===== src/rtl/cpu_pkg.sv =====
// Shared CPU definitions: load-type codes and the writeback-stage register layout.
package cpu_pkg;

  typedef enum logic [2:0] {
    LT_W  = 3'd0,
    LT_H  = 3'd1,
    LT_HU = 3'd2,
    LT_B  = 3'd3,
    LT_BU = 3'd4
  } load_type_e;

  // Load type is kept as a raw 3-bit code so that illegal codes 5-7 survive into W
  // and are decoded there as a word load.
  typedef struct packed {
    logic        valid;
    logic        regwrite;
    logic        memtoreg;
    logic [2:0]  loadtype;
    logic [1:0]  addr_lo;
    logic [4:0]  wa;
    logic [31:0] aluout;
    logic [31:0] rdata;
  } w_reg_t;

endpackage


===== src/rtl/wb_stage_if.sv =====
// M->W pipeline slot and register-file write/retire signals of the writeback stage.
interface wb_stage_if;
  logic        m_valid;
  logic        m_regwrite;
  logic        m_memtoreg;
  logic [2:0]  m_loadtype;
  logic [1:0]  m_addr_lo;
  logic [4:0]  m_wa;
  logic [31:0] m_aluout;
  logic [31:0] m_rdata;
  logic        we3;
  logic [4:0]  wa3;
  logic [31:0] wd3;
  logic        addr_err;
  logic [31:0] instret;

  modport master (
    output m_valid, m_regwrite, m_memtoreg, m_loadtype, m_addr_lo, m_wa, m_aluout, m_rdata,
    input  we3, wa3, wd3, addr_err, instret
  );

  modport slave (
    input  m_valid, m_regwrite, m_memtoreg, m_loadtype, m_addr_lo, m_wa, m_aluout, m_rdata,
    output we3, wa3, wd3, addr_err, instret
  );
endinterface


===== src/rtl/load_extract.sv =====
// Combinational lane select and sign/zero extension of a little-endian load word,
// plus alignment check for the selected load type.
module load_extract
  import cpu_pkg::*;
(
  input  logic [31:0] i_rdata,
  input  logic [1:0]  i_addr_lo,
  input  logic [2:0]  i_loadtype,
  output logic [31:0] o_value,
  output logic        o_misaligned
);

  logic [15:0] w_half;
  logic [7:0]  w_byte;

  assign w_half = i_rdata[{i_addr_lo[1], 4'b0000} +: 16];
  assign w_byte = i_rdata[{i_addr_lo, 3'b000} +: 8];

  // NOTE: every output gets a default before the case so no path infers a latch.
  always_comb begin
    o_value      = i_rdata;
    o_misaligned = 1'b0;
    case (i_loadtype)
      LT_H: begin
        o_value      = {{16{w_half[15]}}, w_half};
        o_misaligned = i_addr_lo[0];
      end
      LT_HU: begin
        o_value      = {16'h0000, w_half};
        o_misaligned = i_addr_lo[0];
      end
      LT_B:    o_value = {{24{w_byte[7]}}, w_byte};
      LT_BU:   o_value = {24'h000000, w_byte};
      default: o_misaligned = (i_addr_lo != 2'b00);
    endcase
  end

endmodule


===== src/rtl/wb_stage.sv =====
// Writeback pipeline stage: W register, load extraction, register-file write port
// and retired-instruction counter.
module wb_stage
  import cpu_pkg::*;
(
  input  logic CLK,
  input  logic reset,
  input  logic stall,
  input  logic flush,
  wb_stage_if.slave bus
);

  w_reg_t      r_w;
  logic [31:0] r_instret;
  w_reg_t      w_m;
  logic [31:0] w_ld_value;
  logic        w_misaligned;
  logic        w_addr_err;

  assign w_m = '{valid:    bus.m_valid,
                 regwrite: bus.m_regwrite,
                 memtoreg: bus.m_memtoreg,
                 loadtype: bus.m_loadtype,
                 addr_lo:  bus.m_addr_lo,
                 wa:       bus.m_wa,
                 aluout:   bus.m_aluout,
                 rdata:    bus.m_rdata};

  // NOTE: sequential state uses non-blocking assignments so every register sees
  // pre-edge values regardless of statement order.
  always_ff @(posedge CLK) begin
    if (reset) begin
      r_w       <= '0;
      r_instret <= '0;
    end else begin
      // An instruction retires when it leaves W: on a normal advance or when flushed out.
      if (r_w.valid && (!stall || flush))
        r_instret <= r_instret + 32'd1;
      if (flush)
        r_w.valid <= 1'b0;
      else if (!stall)
        r_w <= w_m;
    end
  end

  load_extract u_load_extract (
    .i_rdata      (r_w.rdata),
    .i_addr_lo    (r_w.addr_lo),
    .i_loadtype   (r_w.loadtype),
    .o_value      (w_ld_value),
    .o_misaligned (w_misaligned)
  );

  assign w_addr_err   = r_w.valid & r_w.memtoreg & w_misaligned;
  assign bus.addr_err = w_addr_err;
  assign bus.we3      = r_w.valid & r_w.regwrite & (r_w.wa != 5'd0) & ~w_addr_err;
  assign bus.wa3      = r_w.wa;
  assign bus.wd3      = r_w.memtoreg ? w_ld_value : r_w.aluout;
  assign bus.instret  = r_instret;

endmodule


===== src/flat_wrapper.sv =====
// flat-port wrapper written by rule: the top's interface ports become plain ports
module wb_stage_flat import cpu_pkg::*;
  (CLK, reset, stall, flush, bus_m_valid, bus_m_regwrite, bus_m_memtoreg, bus_m_loadtype, bus_m_addr_lo, bus_m_wa, bus_m_aluout, bus_m_rdata, bus_we3, bus_wa3, bus_wd3, bus_addr_err, bus_instret);
  wb_stage_if bus_i ();
  input  logic CLK;
  input  logic reset;
  input  logic stall;
  input  logic flush;
  input wire logic [$bits(bus_i.m_valid)-1:0] bus_m_valid;
  input wire logic [$bits(bus_i.m_regwrite)-1:0] bus_m_regwrite;
  input wire logic [$bits(bus_i.m_memtoreg)-1:0] bus_m_memtoreg;
  input wire logic [$bits(bus_i.m_loadtype)-1:0] bus_m_loadtype;
  input wire logic [$bits(bus_i.m_addr_lo)-1:0] bus_m_addr_lo;
  input wire logic [$bits(bus_i.m_wa)-1:0] bus_m_wa;
  input wire logic [$bits(bus_i.m_aluout)-1:0] bus_m_aluout;
  input wire logic [$bits(bus_i.m_rdata)-1:0] bus_m_rdata;
  output wire logic [$bits(bus_i.we3)-1:0] bus_we3;
  output wire logic [$bits(bus_i.wa3)-1:0] bus_wa3;
  output wire logic [$bits(bus_i.wd3)-1:0] bus_wd3;
  output wire logic [$bits(bus_i.addr_err)-1:0] bus_addr_err;
  output wire logic [$bits(bus_i.instret)-1:0] bus_instret;
  assign bus_i.m_valid = bus_m_valid;
  assign bus_i.m_regwrite = bus_m_regwrite;
  assign bus_i.m_memtoreg = bus_m_memtoreg;
  assign bus_i.m_loadtype = bus_m_loadtype;
  assign bus_i.m_addr_lo = bus_m_addr_lo;
  assign bus_i.m_wa = bus_m_wa;
  assign bus_i.m_aluout = bus_m_aluout;
  assign bus_i.m_rdata = bus_m_rdata;
  assign bus_we3 = bus_i.we3;
  assign bus_wa3 = bus_i.wa3;
  assign bus_wd3 = bus_i.wd3;
  assign bus_addr_err = bus_i.addr_err;
  assign bus_instret = bus_i.instret;
  wb_stage u_core (.CLK(CLK), .reset(reset), .stall(stall), .flush(flush), .bus(bus_i));
endmodule

===== config.mk =====
export PLATFORM = asap7
export DESIGN_NAME = wb_stage_flat
export DESIGN_NICKNAME = d
export VERILOG_FILES = /design/src/rtl/cpu_pkg.sv /design/src/rtl/wb_stage_if.sv /design/src/rtl/load_extract.sv /design/src/rtl/wb_stage.sv /design/src/flat_wrapper.sv
export SDC_FILE = /design/constraint.sdc
export NUM_CORES = 1
export LEC_CHECK = 0
export BUFFER_PORTS_ARGS = -buffer_cell BUFx2_ASAP7_75t_R
export CORE_AREA = 1 1 14.3 14.5
export CORNER = WC
export CTS_CLUSTER_DIAMETER = 5
export DETAILED_ROUTE_END_ITERATION = 8
export DIE_AREA = 0 0 15.3 15.5
export GPL_TIMING_DRIVEN = 1
export PLACE_DENSITY = 0.75
export SYNTH_ARGS = -nofsm -noshare
export SYNTH_HDL_FRONTEND = slang
export SYNTH_SLANG_ARGS = --single-unit

===== constraint.sdc =====
# times in ps, capacitances in fF
create_clock -name CLK -period 1260 [get_ports CLK]
set_input_delay 126 -clock CLK [delete_from_list [all_inputs] [get_ports CLK]]
set_output_delay 126 -clock CLK [all_outputs]
set_load 0.5 [all_outputs]

Yosys cells after proc, flatten, opt, wreduce, memory -nomap -nowiden
Cells that the tools add are included.
{"block": "totals", "reg_bits": 109, "latch_bits": 0, "ramBits": 0, "mem_bits_ro": 0, "in_bits": 81, "output_inout_bits": 71, "wordCells": 36, "mem_count": 0}
{"block": "classes", "n_addsub": 1, "multipliers": 0, "n_div": 0, "order_cmp": 0, "eq_ne": 4, "shifts": 2, "muxes": 3, "bitwise": 8, "n_reduce_logical": 9}
{"op": "32-bit one-hot mux with 4 select lines", "n": 1}
{"op": "32-bit by 1-bit adder with 32-bit output, second input constant", "n": 1}
{"op": "32-bit 2-to-1 mux", "n": 1}
{"op": "32-bit by 6-bit indexed part select with 16-bit output", "n": 1}
{"op": "32-bit by 6-bit indexed part select with 8-bit output", "n": 1}
{"op": "3-bit by 2-bit == test with 1-bit output, second input constant", "n": 2}
{"op": "2-bit OR reduction", "n": 3}
{"op": "1-bit bitwise AND", "n": 5}
{"op": "5-bit nonzero test", "n": 1}
{"op": "3-bit by 1-bit == test with 1-bit output, second input constant", "n": 1}
{"op": "3-bit == test, second input constant", "n": 1}
{"op": "1-bit NOT", "n": 3}
{"op": "1-bit one-hot mux with 2 select lines", "n": 1}
{"op": "2-bit AND reduction", "n": 1}
{"op": "2-bit nonzero test", "n": 1}
{"op": "1-bit logical AND", "n": 1}
{"op": "1-bit logical NOT", "n": 1}
{"op": "1-bit logical OR", "n": 1}

Depth between registers and ports, before layout
Gate-level depths: netlist of run 1.
{"block": "depth", "word_depth": 6, "mapped_depth": 8, "ltp_nobuf": 5}

Modules after synthesis
From an unflattened synthesis of run 1, not the netlist that was laid out.
{"block": "hier_totals", "hier_cells": 794, "hier_area_um2": 94.026}
{"module": "wb_stage", "instances": 1, "cells_per_inst": 651, "area_each_um2": 79.767, "seq_area_each_um2": 31.784}
{"module": "load_extract", "instances": 1, "cells_per_inst": 143, "area_each_um2": 14.259, "seq_area_each_um2": 0.000}

Worst setup path after synthesis of run 1
No wires, ideal clock.
{"block": "synth_path", "kind": "register to output", "start": "register u_core.r_w[70] (netlist name)", "end": "output port bus_wd3[21]", "arrival_time_ps": 427.7, "required_time_ps": 1134.0, "slack_ps": 706.3, "stages_incl_launch_ff": 9, "path_buffers": 3, "path_cell_list": "DFFHQNx1 > INVx1 > BUFx2 > OA211x2 > NOR2x1 > OA211x2 > BUFx2 > BUFx2 > AOI22x1"}
{"block": "synth_between", "elab_chain_len": 3, "word_cells_on_any_way": 4, "classes_between": "shift: 2; mux: 2"}
{"item": "start: declaration", "line": "wb_stage.sv:13", "source": "w_reg_t r_w;"}
{"item": "start signal: assignment", "line": "wb_stage.sv:42", "source": "r_w <= w_m;"}
{"item": "32-bit by 6-bit indexed part select with 8-bit output or 32-bit by 6-bit indexed part select with 16-bit output (tied branches)", "line": "load_extract.sv:17, load_extract.sv:16"}
{"item": "32-bit one-hot mux with 4 select lines (*)", "line": "load_extract.sv:23", "source": "case (i_loadtype)"}
{"item": "32-bit 2-to-1 mux (*)", "line": "wb_stage.sv:58", "source": "assign bus.wd3 = r_w.memtoreg ? w_ld_value : r_w.aluout;"}
{"item": "end: declaration", "line": "flat_wrapper.sv:19", "source": "output wire logic [$bits(bus_i.wd3)-1:0] bus_wd3;"}
Every way passes the cells marked *; elsewhere a longest branch is shown, timed or not.

Worst setup path in the final report of run 1
{"block": "layout_path", "start": "register u_core.r_w[70] (netlist name)", "end": "output port bus_wd3[31]"}
Same word-level chain as after synthesis.

==> flow_summary.yaml, run 1 <==
run_status:
  run_status: "finished, final reports clean"
setup_path:
  critical_path_required_ps: 1134
  critPathTopFamily: "compound AO/OA/AOI/OAI gates"
  max_stage_delay_ps: 149
  cp.arrival_ps: 662
  worstSetupPathType: "flip-flop to output port"
  crit_buf_inv: 2
  crit_path_start_kind: "flip-flop"
  reg2reg_slack_ps: 713
  crit_chain: "INVx1 -> OA211x2 -> NOR2x1 -> OA211x2 -> AOI22x1 -> BUFx2"
  cpMostUsedCell: "OA211x2"
  critPathMaxFanout: 16
  critical_path.slowest_cell: "DFFHQNx1"
  critPathCaptureType: "output port"
timing:
  hold_violations: 0
  fmax_mhz: 1268
  slew_headroom_pct: 23.61
  fin_crit_ps: 788.5
  finalSetupTns_ps: 0
  max_slew.worst_pin.slew_ps: 244.4
  setup_viol: 0
  finalCritPeriodShare_pct: 62.58
  rsz0062_at_grt: "no"
  holdWs_ps: 59.70
  fin_skew_ps: 7.796
  maxSlewViolCount: 0
synth:
  yosysWarnings: 1
  ys_ff_latch: 109
  async_reset_ff_share_pct: 0
  synth_fp_nets: 774
  synth_ff_type: "DFFHQNx1"
  syn_avg_cell_area_um2: 0.1247
  synth_cell_types: 33
  postSynthCellCount: 693
  yosysSeqAreaShare_pct: 36.78
  synth_area_um2: 86.42
floorplanning:
  die_width_um: 15.30
  die_y_um: 15.50
  io_pins: 152
  die_area_um2: 237.2
  std_cell_rows: 49
  initial_core_util_pct: 49.37
  coreArea_um2: 175.0
clocking:
  cts.sinks: 109
  ctsRootBufferMaster: "BUFx4"
  postCtsResizedCells: 0
  clockBufferDepth: 2
  cts_buffers: 9
  cts.clk_slew.worst_paths_ps: 48
  cts_tree: "done"
  postCtsSetupRepairBufs: 0
  clock_latency_ps: 99
  htree_levels: 3
  holdBufCountCts: 0
drt:
  drtIter0Drc: 124
  routed_wirelength_um: 1897
  dr.pass1.iters: 4
  remaining_drc_errors: 0
  via_per_inst: 7.307
  wire_per_inst_um: 2.294
  postRouteAntennaNets: 0
  vias: 6043
placement:
  globalplace.congestion: 0.5842
  dp_hpwl_um: 1435
  port_buffers: 151
global_routing:
  grt_overflow_total: 0
  grt_pass1_wl_um: 2896
  use_m3_pct: 18.39
  grt_use_m2_pct: 21.83
  grt_use_m4_pct: 3.565
  first_global_vias: 5624
  grt_max_degree: 85
  top_usage_layer: "M2"
  grt_usage_pct: 9.603
finish:
  fill_cells: 888
  syn_to_final_growth_pct: 7.811
  num_antenna_cells: 0
  drive_gt1_share_pct: 44.58
  fin_nets: 805
min_path:
  min_path_type: "primary input to flip-flop"
job:
  cap_violations: 0
power:
  ir_drop_mv: 0.7498
  leakagePower_uw: 1.127
  power_density_mw_per_mm2: 1870
area by class of cell:
type                            instances  area (µm²)  share of cell area, %
Multi-Input combinational cell        392       42.11                  45.20
Sequential cell                       109       31.80                  34.13
Timing Repair Buffer                  155       11.34                  12.18
Tap cell                               98       2.858                  3.067
Inverter                               57       2.522                  2.707
Clock buffer                           14       2.143                  2.300
Clock inverter                          2      0.3937                 0.4225
cell usage after synthesis, drive strengths merged (7+ instances only):
cell | instances | area share, %
AND2 | 7 | 0.71
OAI21 | 14 | 1.9
NAND2 | 94 | 9.5
OA211 | 81 | 11
NOR2 | 14 | 1.4
OR4 | 17 | 2.0
AOI22 | 24 | 4.0
OA22 | 8 | 1.3
AND3 | 16 | 1.6
OR2 | 32 | 3.2
BUF | 135 | 12
AO221 | 7 | 1.2
INV | 57 | 2.9
AO21 | 12 | 1.2
AOI21 | 7 | 0.94
OA21 | 13 | 1.5
DFFHQN | 109 | 37
OR3 | 20 | 2.0
kinds of logic (layout without fill, tap and decap cells):
family / count (synthesis) / after routing / share of synthesized area [%]
AOI/OAI and AO/OA: 179 / 179 / 26.00
DFF: 109 / 109 / 36.78
and+or+nand+nor: 208 / 208 / 21.80
xor gates and xnor gates: 5 / 5 / 0.9280
buffers and inverters: 192 / 228 / 14.49
final timing paths:
check                                       startpoint                      to  cells after the start
worst max-delay path                    u_core.r_w[70]             bus_wd3[31]                      6
worst min-delay path                             flush          u_core.r_w[76]                      3
worst max register to register  u_core.bus.instret[13]  u_core.bus.instret[26]                      5
worst min register to register  u_core.bus.instret[19]  u_core.bus.instret[19]                      1
power by group:
part	total [µW]	internal [µW]	switching, µW
logic	30.6	16.6	13.2
clock network	54.1	27.1	26.9
registers	89.6	84.5	4.78
total	174	128	44.8
worst reg2reg max path, stage by stage (launching register included):
cell,delay [ps]
DFFHQNx1,132
OR3x1,67
OR5x1,85
OR4x1,131
OR4x1,85
AOI221x1,25
cell usage in the layout (no fill, tap or decap), types with 2 or more instances in the layout:
cell	Yosys	routed
BUFx2	130	156
DFFHQNx1	109	108
NAND2x1	94	94
OA211x2	81	81
INVx1	57	56
OR2x2	32	32
AOI22x1	24	24
OR3x1	20	20
OR4x1	17	17
AND3x1	16	16
NOR2x1	14	14
OAI21x1	14	14
OA21x2	13	13
AO21x1	12	12
BUFx4	0	9
OA22x2	8	8
AND2x2	7	7
AOI21x1	7	7
AO221x1	7	7
AOI211x1	5	5
XNOR2x2	4	4
NOR3x1	4	4
AO31x2	2	2
INVx3	0	2
OR5x1	2	2
OA31x2	2	2
BUFx24	0	2
state kept, by name, indices dropped and copies added (netlist names):
name / flops
u_core.r_w: 72
u_core.bus.instret: 32
u_core.bus.wa3: 5
per-layer routing:
metal | wire length, µm | part of all wire [%] | vias up
M1 | - | - | 2360
M2 | 701 | 37 | 3191
M3 | 883 | 47 | 396
M4 | 223 | 12 | 94
M5 | 88 | 4.6 | 2
M6 | 0 | 0 | 0
M7 | 0 | 0 | -
stage by stage:
step                setup WS [ps]  utilization [%]  total power [µW]  instances  instance area, µm²
finish                      471.5            53.23             174.2        827               93.17
global placement            608.8            51.78             123.1        811               90.63
floorplan                   706.3                -             118.2        693               86.42
detailed placement          594.0            51.78             123.5        811               90.63
CTS                         475.3            53.23             174.7        827               93.17
global route                432.7            53.23             179.3        827               93.17
Power figures use the tool's default switching activity.
==> run 2: changes to the inputs <==
==> constraint.sdc (replaced) <==
# times in ps, capacitances in fF
create_clock -name CLK -period 780 [get_ports CLK]
set_input_delay 78 -clock CLK [delete_from_list [all_inputs] [get_ports CLK]]
set_output_delay 78 -clock CLK [all_outputs]
set_load 0.5 [all_outputs]
==> run 2 against run 1 <==
Count of clock-buffer cells in the layout down 3. First-iteration DRC count increased by 68%. Power is 52% higher. Combinational power is 60% higher. Global-route usage is essentially flat.
==> flow_summary.yaml, run 2 (synthesis gave the netlist of run 1 again) <==
power:
  p_switching_uw: 74.85
  p_sw_share_pct: 28.30
  combPwrFrac_pct: 18.6
  ir_drop_mv: 0.9588
  power_uw: 264.5
  power_density_mw_per_mm2: 2862
  leakagePower_uw: 1.114
  power.internal_uw: 188.5
  pwr-share-clk_pct: 26.8
  seqPwrFrac_pct: 54.6
finish:
  largest_reg_flops: 72
  syn_to_final_growth_pct: 6.951
  num_antenna_cells: 0
  layout_common_cells: "154 x BUFx2, 108 x DFFHQNx1, 94 x NAND2x1"
  fin_nets: 805
  regMostFlops: "u_core.r_w"
  fill_cells: 890
  final_cell_count_no_fill: 827
  layout_commonest_cell: "BUFx2"
  drive_gt1_share_pct: 44.58
timing:
  finalCritPeriodShare_pct: 95.88
  hold_violations: 0
  finalSetupTns_ps: 0
  holdWs_ps: 9.016
  fin_skew_ps: 8.094
  fin_crit_ps: 747.9
  max_slew.worst_pin.slew_ps: 244.9
  fmax_mhz: 1337
  setup_viol: 0
  maxSlewViolCount: 0
  slew_headroom_pct: 23.47
  rsz0062_at_grt: "no"
setup_path:
  cpMostUsedCell: "OA211x2"
  critPathTopFamily: "compound AO/OA/AOI/OAI gates"
  critical_path_required_ps: 702
  critPathCaptureType: "output port"
  crit_buf_inv: 2
  worstSetupPathType: "flip-flop to output port"
  critical_path.slowest_cell: "DFFHQNx1"
  critPathMaxFanout: 16
  crit_chain: "INVx1 -> OA211x2 -> NOR2x1 -> OA211x2 -> AOI22x1 -> BUFx2"
  cp.arrival_ps: 670
  crit_path_start_kind: "flip-flop"
  max_stage_delay_ps: 151
clocking:
  cts.sinks: 109
  cts.clk_slew.worst_paths_ps: 50
  cts_buffers: 9
  clock_latency_ps: 101
  clockBufferDepth: 2
  ctsRootBufferMaster: "BUFx4"
  holdBufCountCts: 0
  cts_tree: "done"
  postCtsResizedCells: 0
  htree_levels: 3
  postCtsSetupRepairBufs: 0
drt:
  routed_wirelength_um: 1900
  drtIter0Drc: 208
  postRouteAntennaNets: 0
  wire_per_inst_um: 2.297
  vias: 6061
  via_per_inst: 7.329
  dr.pass1.iters: 4
  remaining_drc_errors: 0
floorplanning:
  io_pins: 152
  die_area_um2: 237.2
  initial_core_util_pct: 49.37
  die_y_um: 15.50
  coreArea_um2: 175.0
  die_width_um: 15.30
  std_cell_rows: 49
job:
  cap_violations: 0
placement:
  port_buffers: 151
  dp_hpwl_um: 1433
  dp.cells: 811
  globalplace.congestion: 0.5965
global_routing:
  grt_usage_pct: 9.584
  grt_max_degree: 79
  grt_pass1_wl_um: 2900
  first_global_vias: 5693
  grt_overflow_total: 0
min_path:
  min_path_type: "primary input to flip-flop"
run_status:
  run_status: "finished, final reports clean"
-- run 2: changes by cell type in the layout (fill, tap and decap cells not counted), sizes merged --
cell     before  now
INV          58   62
BUF         169  166
CKINVDC       1    0
-- run 2: power groups by stage --
stage | Combinational (µW) | Sequential (µW) | Clock (µW)
floorplan | 43.0 | 147 | 0
global placement | 48.3 | 150 | 0
detailed placement | 48.8 | 150 | 0
CTS | 49.0 | 144 | 71.5
global route | 51.5 | 145 | 75.2
finish | 49.1 | 144 | 70.9
-- run 2: final cells by class --
cell class              instances  area, µm²  share of cell area [%]
multi-input cells             392      42.11                   45.56
well taps                      98      2.858                   3.092
clock inverters                 5     0.5249                  0.5679
inverters                      57      2.522                   2.729
repair buffers                155      11.42                   12.35
clock buffers                  11      1.196                   1.294
flip-flops and latches        109      31.80                   34.41
-- run 2: path summary, 6_finish.rpt --
check | startpoint | end | cells past startpoint | slack [ps]
setup / recovery | u_core.r_w[70] | bus_wd3[25] | 6 | 32
hold / removal | flush | u_core.r_w[76] | 3 | 9
setup reg to reg | u_core.bus.instret[13] | u_core.bus.instret[29] | 5 | 238
hold reg to reg | u_core.bus.instret[29] | u_core.bus.instret[29] | 1 | 89
-- run 2: worst register-to-register path, stage by stage, from the launching register on --
cell and delay [ps]:
DFFHQNx1 131, OR3x1 67, OR5x1 86, OR4x1 131, OR4x1 84, AOI21x1 21
-- run 2: per-layer routing --
metal	routed length, µm	GRT usage, %	vias up
M1	-	-	2360
M2	698	21.14	3195
M3	897	18.93	413
M4	224	4.021	93
M5	79	2.735	0
M6	0	0	0
M7	0	0	-
-- run 2: per-stage QoR --
step | instance area [µm²] | util [%] | worst slack, ps
floorplan | 86.42 | - | 274.3
global route | 92.42 | 52.80 | 5.754
global placement | 90.70 | 51.82 | 179.9
detailed placement | 90.70 | 51.82 | 156.5
CTS | 92.42 | 52.80 | 39.61
finish | 92.42 | 52.80 | 32.14
==> run 3: changes to the inputs <==
--- a/config.mk
+++ b/config.mk
@@ -5,14 +5,15 @@
 export SDC_FILE = /design/constraint.sdc
 export NUM_CORES = 1
 export LEC_CHECK = 0
+export ABC_AREA = 1
 export BUFFER_PORTS_ARGS = -buffer_cell BUFx2_ASAP7_75t_R
-export CORE_AREA = 1 1 14.3 14.5
+export CORE_AREA = 1 1 15.2 15.4
 export CORNER = WC
 export CTS_CLUSTER_DIAMETER = 5
 export DETAILED_ROUTE_END_ITERATION = 8
-export DIE_AREA = 0 0 15.3 15.5
+export DIE_AREA = 0 0 16.2 16.4
 export GPL_TIMING_DRIVEN = 1
-export PLACE_DENSITY = 0.75
+export PLACE_DENSITY = 0.74
 export SYNTH_ARGS = -nofsm -noshare
 export SYNTH_HDL_FRONTEND = slang
 export SYNTH_SLANG_ARGS = --single-unit
==> run 3 against run 2 <==
Hold slack gained 20 ps. Global-route usage grew 0.15 points. Sequential share of layout area shrank 4.1 points. Via count grew 18%. Worst setup slack gained 21 ps. Sequential power is essentially flat.
==> flow_summary.yaml, run 3 <==
power:
  leakagePower_uw: 1.220
  ir_drop_mv: 0.8156
  power_density_mw_per_mm2: 2564
setup_path:
  critPathTopFamily: "compound AO/OA/AOI/OAI gates"
  crit_buf_inv: 3
  worstSetupPathType: "flip-flop to output port"
  critPathCaptureType: "output port"
  cp.arrival_ps: 649
  crit_path_start_kind: "flip-flop"
  crit_chain: "INVx2 -> AO21x1 -> AO21x1 -> NAND2x1 -> AOI21x1 -> BUFx2 -> AOI21x1 -> BUFx2"
  max_stage_delay_ps: 163
  critPathMaxFanout: 20
  critical_path.slowest_cell: "DFFHQNx2"
  critical_path_required_ps: 702
drt:
  postRouteAntennaNets: 0
  routed_wirelength_um: 2140
  wire_per_inst_um: 2.110
  via_per_inst: 7.048
  remaining_drc_errors: 0
  drtIter0Drc: 100
  vias: 7147
  dr.pass1.iters: 4
finish:
  layout_commonest_cell: "BUFx2"
  num_antenna_cells: 0
  layout_common_cells: "156 x BUFx2, 120 x INVx1, 107 x DFFHQNx1"
  regArea_um2: 31.83
  final_cell_count_no_fill: 1014
  drive_gt1_share_pct: 35.68
  largest_reg_flops: 72
  multi_input_area_um2: 51.04
  regMostFlops: "u_core.r_w"
  fill_cells: 1146
  fin_nets: 984
  syn_to_final_growth_pct: 6.462
timing:
  fin_ws_ps: 52.68
  fin_crit_ps: 727.3
  hold_violations: 0
  max_slew.worst_pin.slew_ps: 252.1
  finalSetupTns_ps: 0
  fmax_mhz: 1375
  fin_skew_ps: 8.941
  finalCritPeriodShare_pct: 93.25
  maxSlewViolCount: 0
  holdWs_ps: 29.28
  rsz0062_at_grt: "no"
  setup_viol: 0
  slew_headroom_pct: 21.22
floorplanning:
  std_cell_rows: 53
  initial_core_util_pct: 48.70
  io_pins: 152
  die_y_um: 16.40
  die_area_um2: 265.7
  coreArea_um2: 202.5
  die_width_um: 16.20
clocking:
  clockBufferDepth: 2
  ctsRootBufferMaster: "BUFx4"
  postCtsResizedCells: 0
  cts.sinks: 109
  clock_latency_ps: 102
  cts_buffers: 9
  htree_levels: 3
  postCtsSetupRepairBufs: 0
  cts_tree: "done"
  cts.clk_slew.worst_paths_ps: 47
  holdBufCountCts: 0
global_routing:
  grt_overflow_total: 0
  first_global_vias: 6664
  grt_max_degree: 69
  grt_usage_pct: 9.729
  grt_pass1_wl_um: 3283
synth:
  yosysSeqAreaShare_pct: 32.24
  yosysTopAreaCellShare_pct: 32.24
  synth_cell_types: 27
  yosysMostFrequentCell: "BUFx2"
  ys_ff_latch: 109
  syn_avg_cell_area_um2: 0.1136
  synth_fp_nets: 949
  yosys-top-cells-count: "125 x BUFx2, 121 x INVx1, 109 x DFFHQNx1"
  yosysTopAreaCell: "DFFHQNx1"
  synth_area_um2: 98.59
  synth_ff_type: "DFFHQNx1"
  postSynthCellCount: 868
  yosysWarnings: 1
  synth.area.top_cells: "DFFHQNx1 32%, OA211x2 9.5%, BUFx2 9.2%, AOI21x1 8.2%, OR3x1 6.9%"
  async_reset_ff_share_pct: 0
min_path:
  min_path_type: "primary input to flip-flop"
placement:
  dp_hpwl_um: 1617
  globalplace.congestion: 0.5720
  pre_cts_ws_ps: 178.5
  port_buffers: 151
  dp.cells: 998
run_status:
  run_status: "finished, final reports clean"
job:
  cap_violations: 0
run 3: changes by cell type after synthesis, moves of 17 or more:
cell and change:
NAND2x1 -46, NOR2x1 +59, OR4x1 -17, INVx1 +64
AOI22x1 -17, OR2x2 -32, AND2x2 +31, AOI21x1 +62
OR3x1 +58
run 3: path summary, 6_finish.rpt:
kind	from	to	slack (ps)	cells past startpoint
hold / removal	reset	u_core.bus.instret[5]	29	2
setup reg to reg	u_core.bus.instret[0]	u_core.bus.instret[11]	344	7
setup / recovery	u_core.r_w[70]	bus_wd3[24]	53	8
hold reg to reg	u_core.bus.instret[29]	u_core.bus.instret[29]	87	1
run 3: final cells by class:
class                      count  area share (%)
multi-input combinational    497           48.63
sequential                   109           30.32
timing repair buffer         160           11.21
inverter                     126           5.362
tap                          106           2.945
clock buffer                  11           1.139
clock inverter                 5          0.3889
run 3: power breakdown:
part           switching, µW  internal, µW  total (µW)
sequential              4.09           136         141
clock                   43.9          24.1        68.0
combinational           31.1          28.3        60.3
run 3: logic make-up after synthesis:
logic type | synth area share, %
AND/OR/NAND/NOR | 26.35
buffers and inverters | 15.99
AO/OA/AOI/OAI | 25.42
flip-flops | 32.24
run 3: per-stage QoR:
stage | util, % | area (µm²) | power [µW]
global placement | 51.05 | 103.4 | 206.5
detailed placement | 51.05 | 103.4 | 206.7
global route | 51.84 | 105.0 | 276.9
floorplan | - | 98.59 | 198.1
finish | 51.84 | 105.0 | 269.1
CTS | 51.84 | 105.0 | 269.9
run 3: metal layers:
layer  share of wire, %  track usage [%]  wire length, µm
M2                   37            21.43              795
M3                   48            19.63             1035
M4                  9.5            2.924              204
M5                  4.9            3.491              104
M6                    0                0                0
M7                    0                0                0
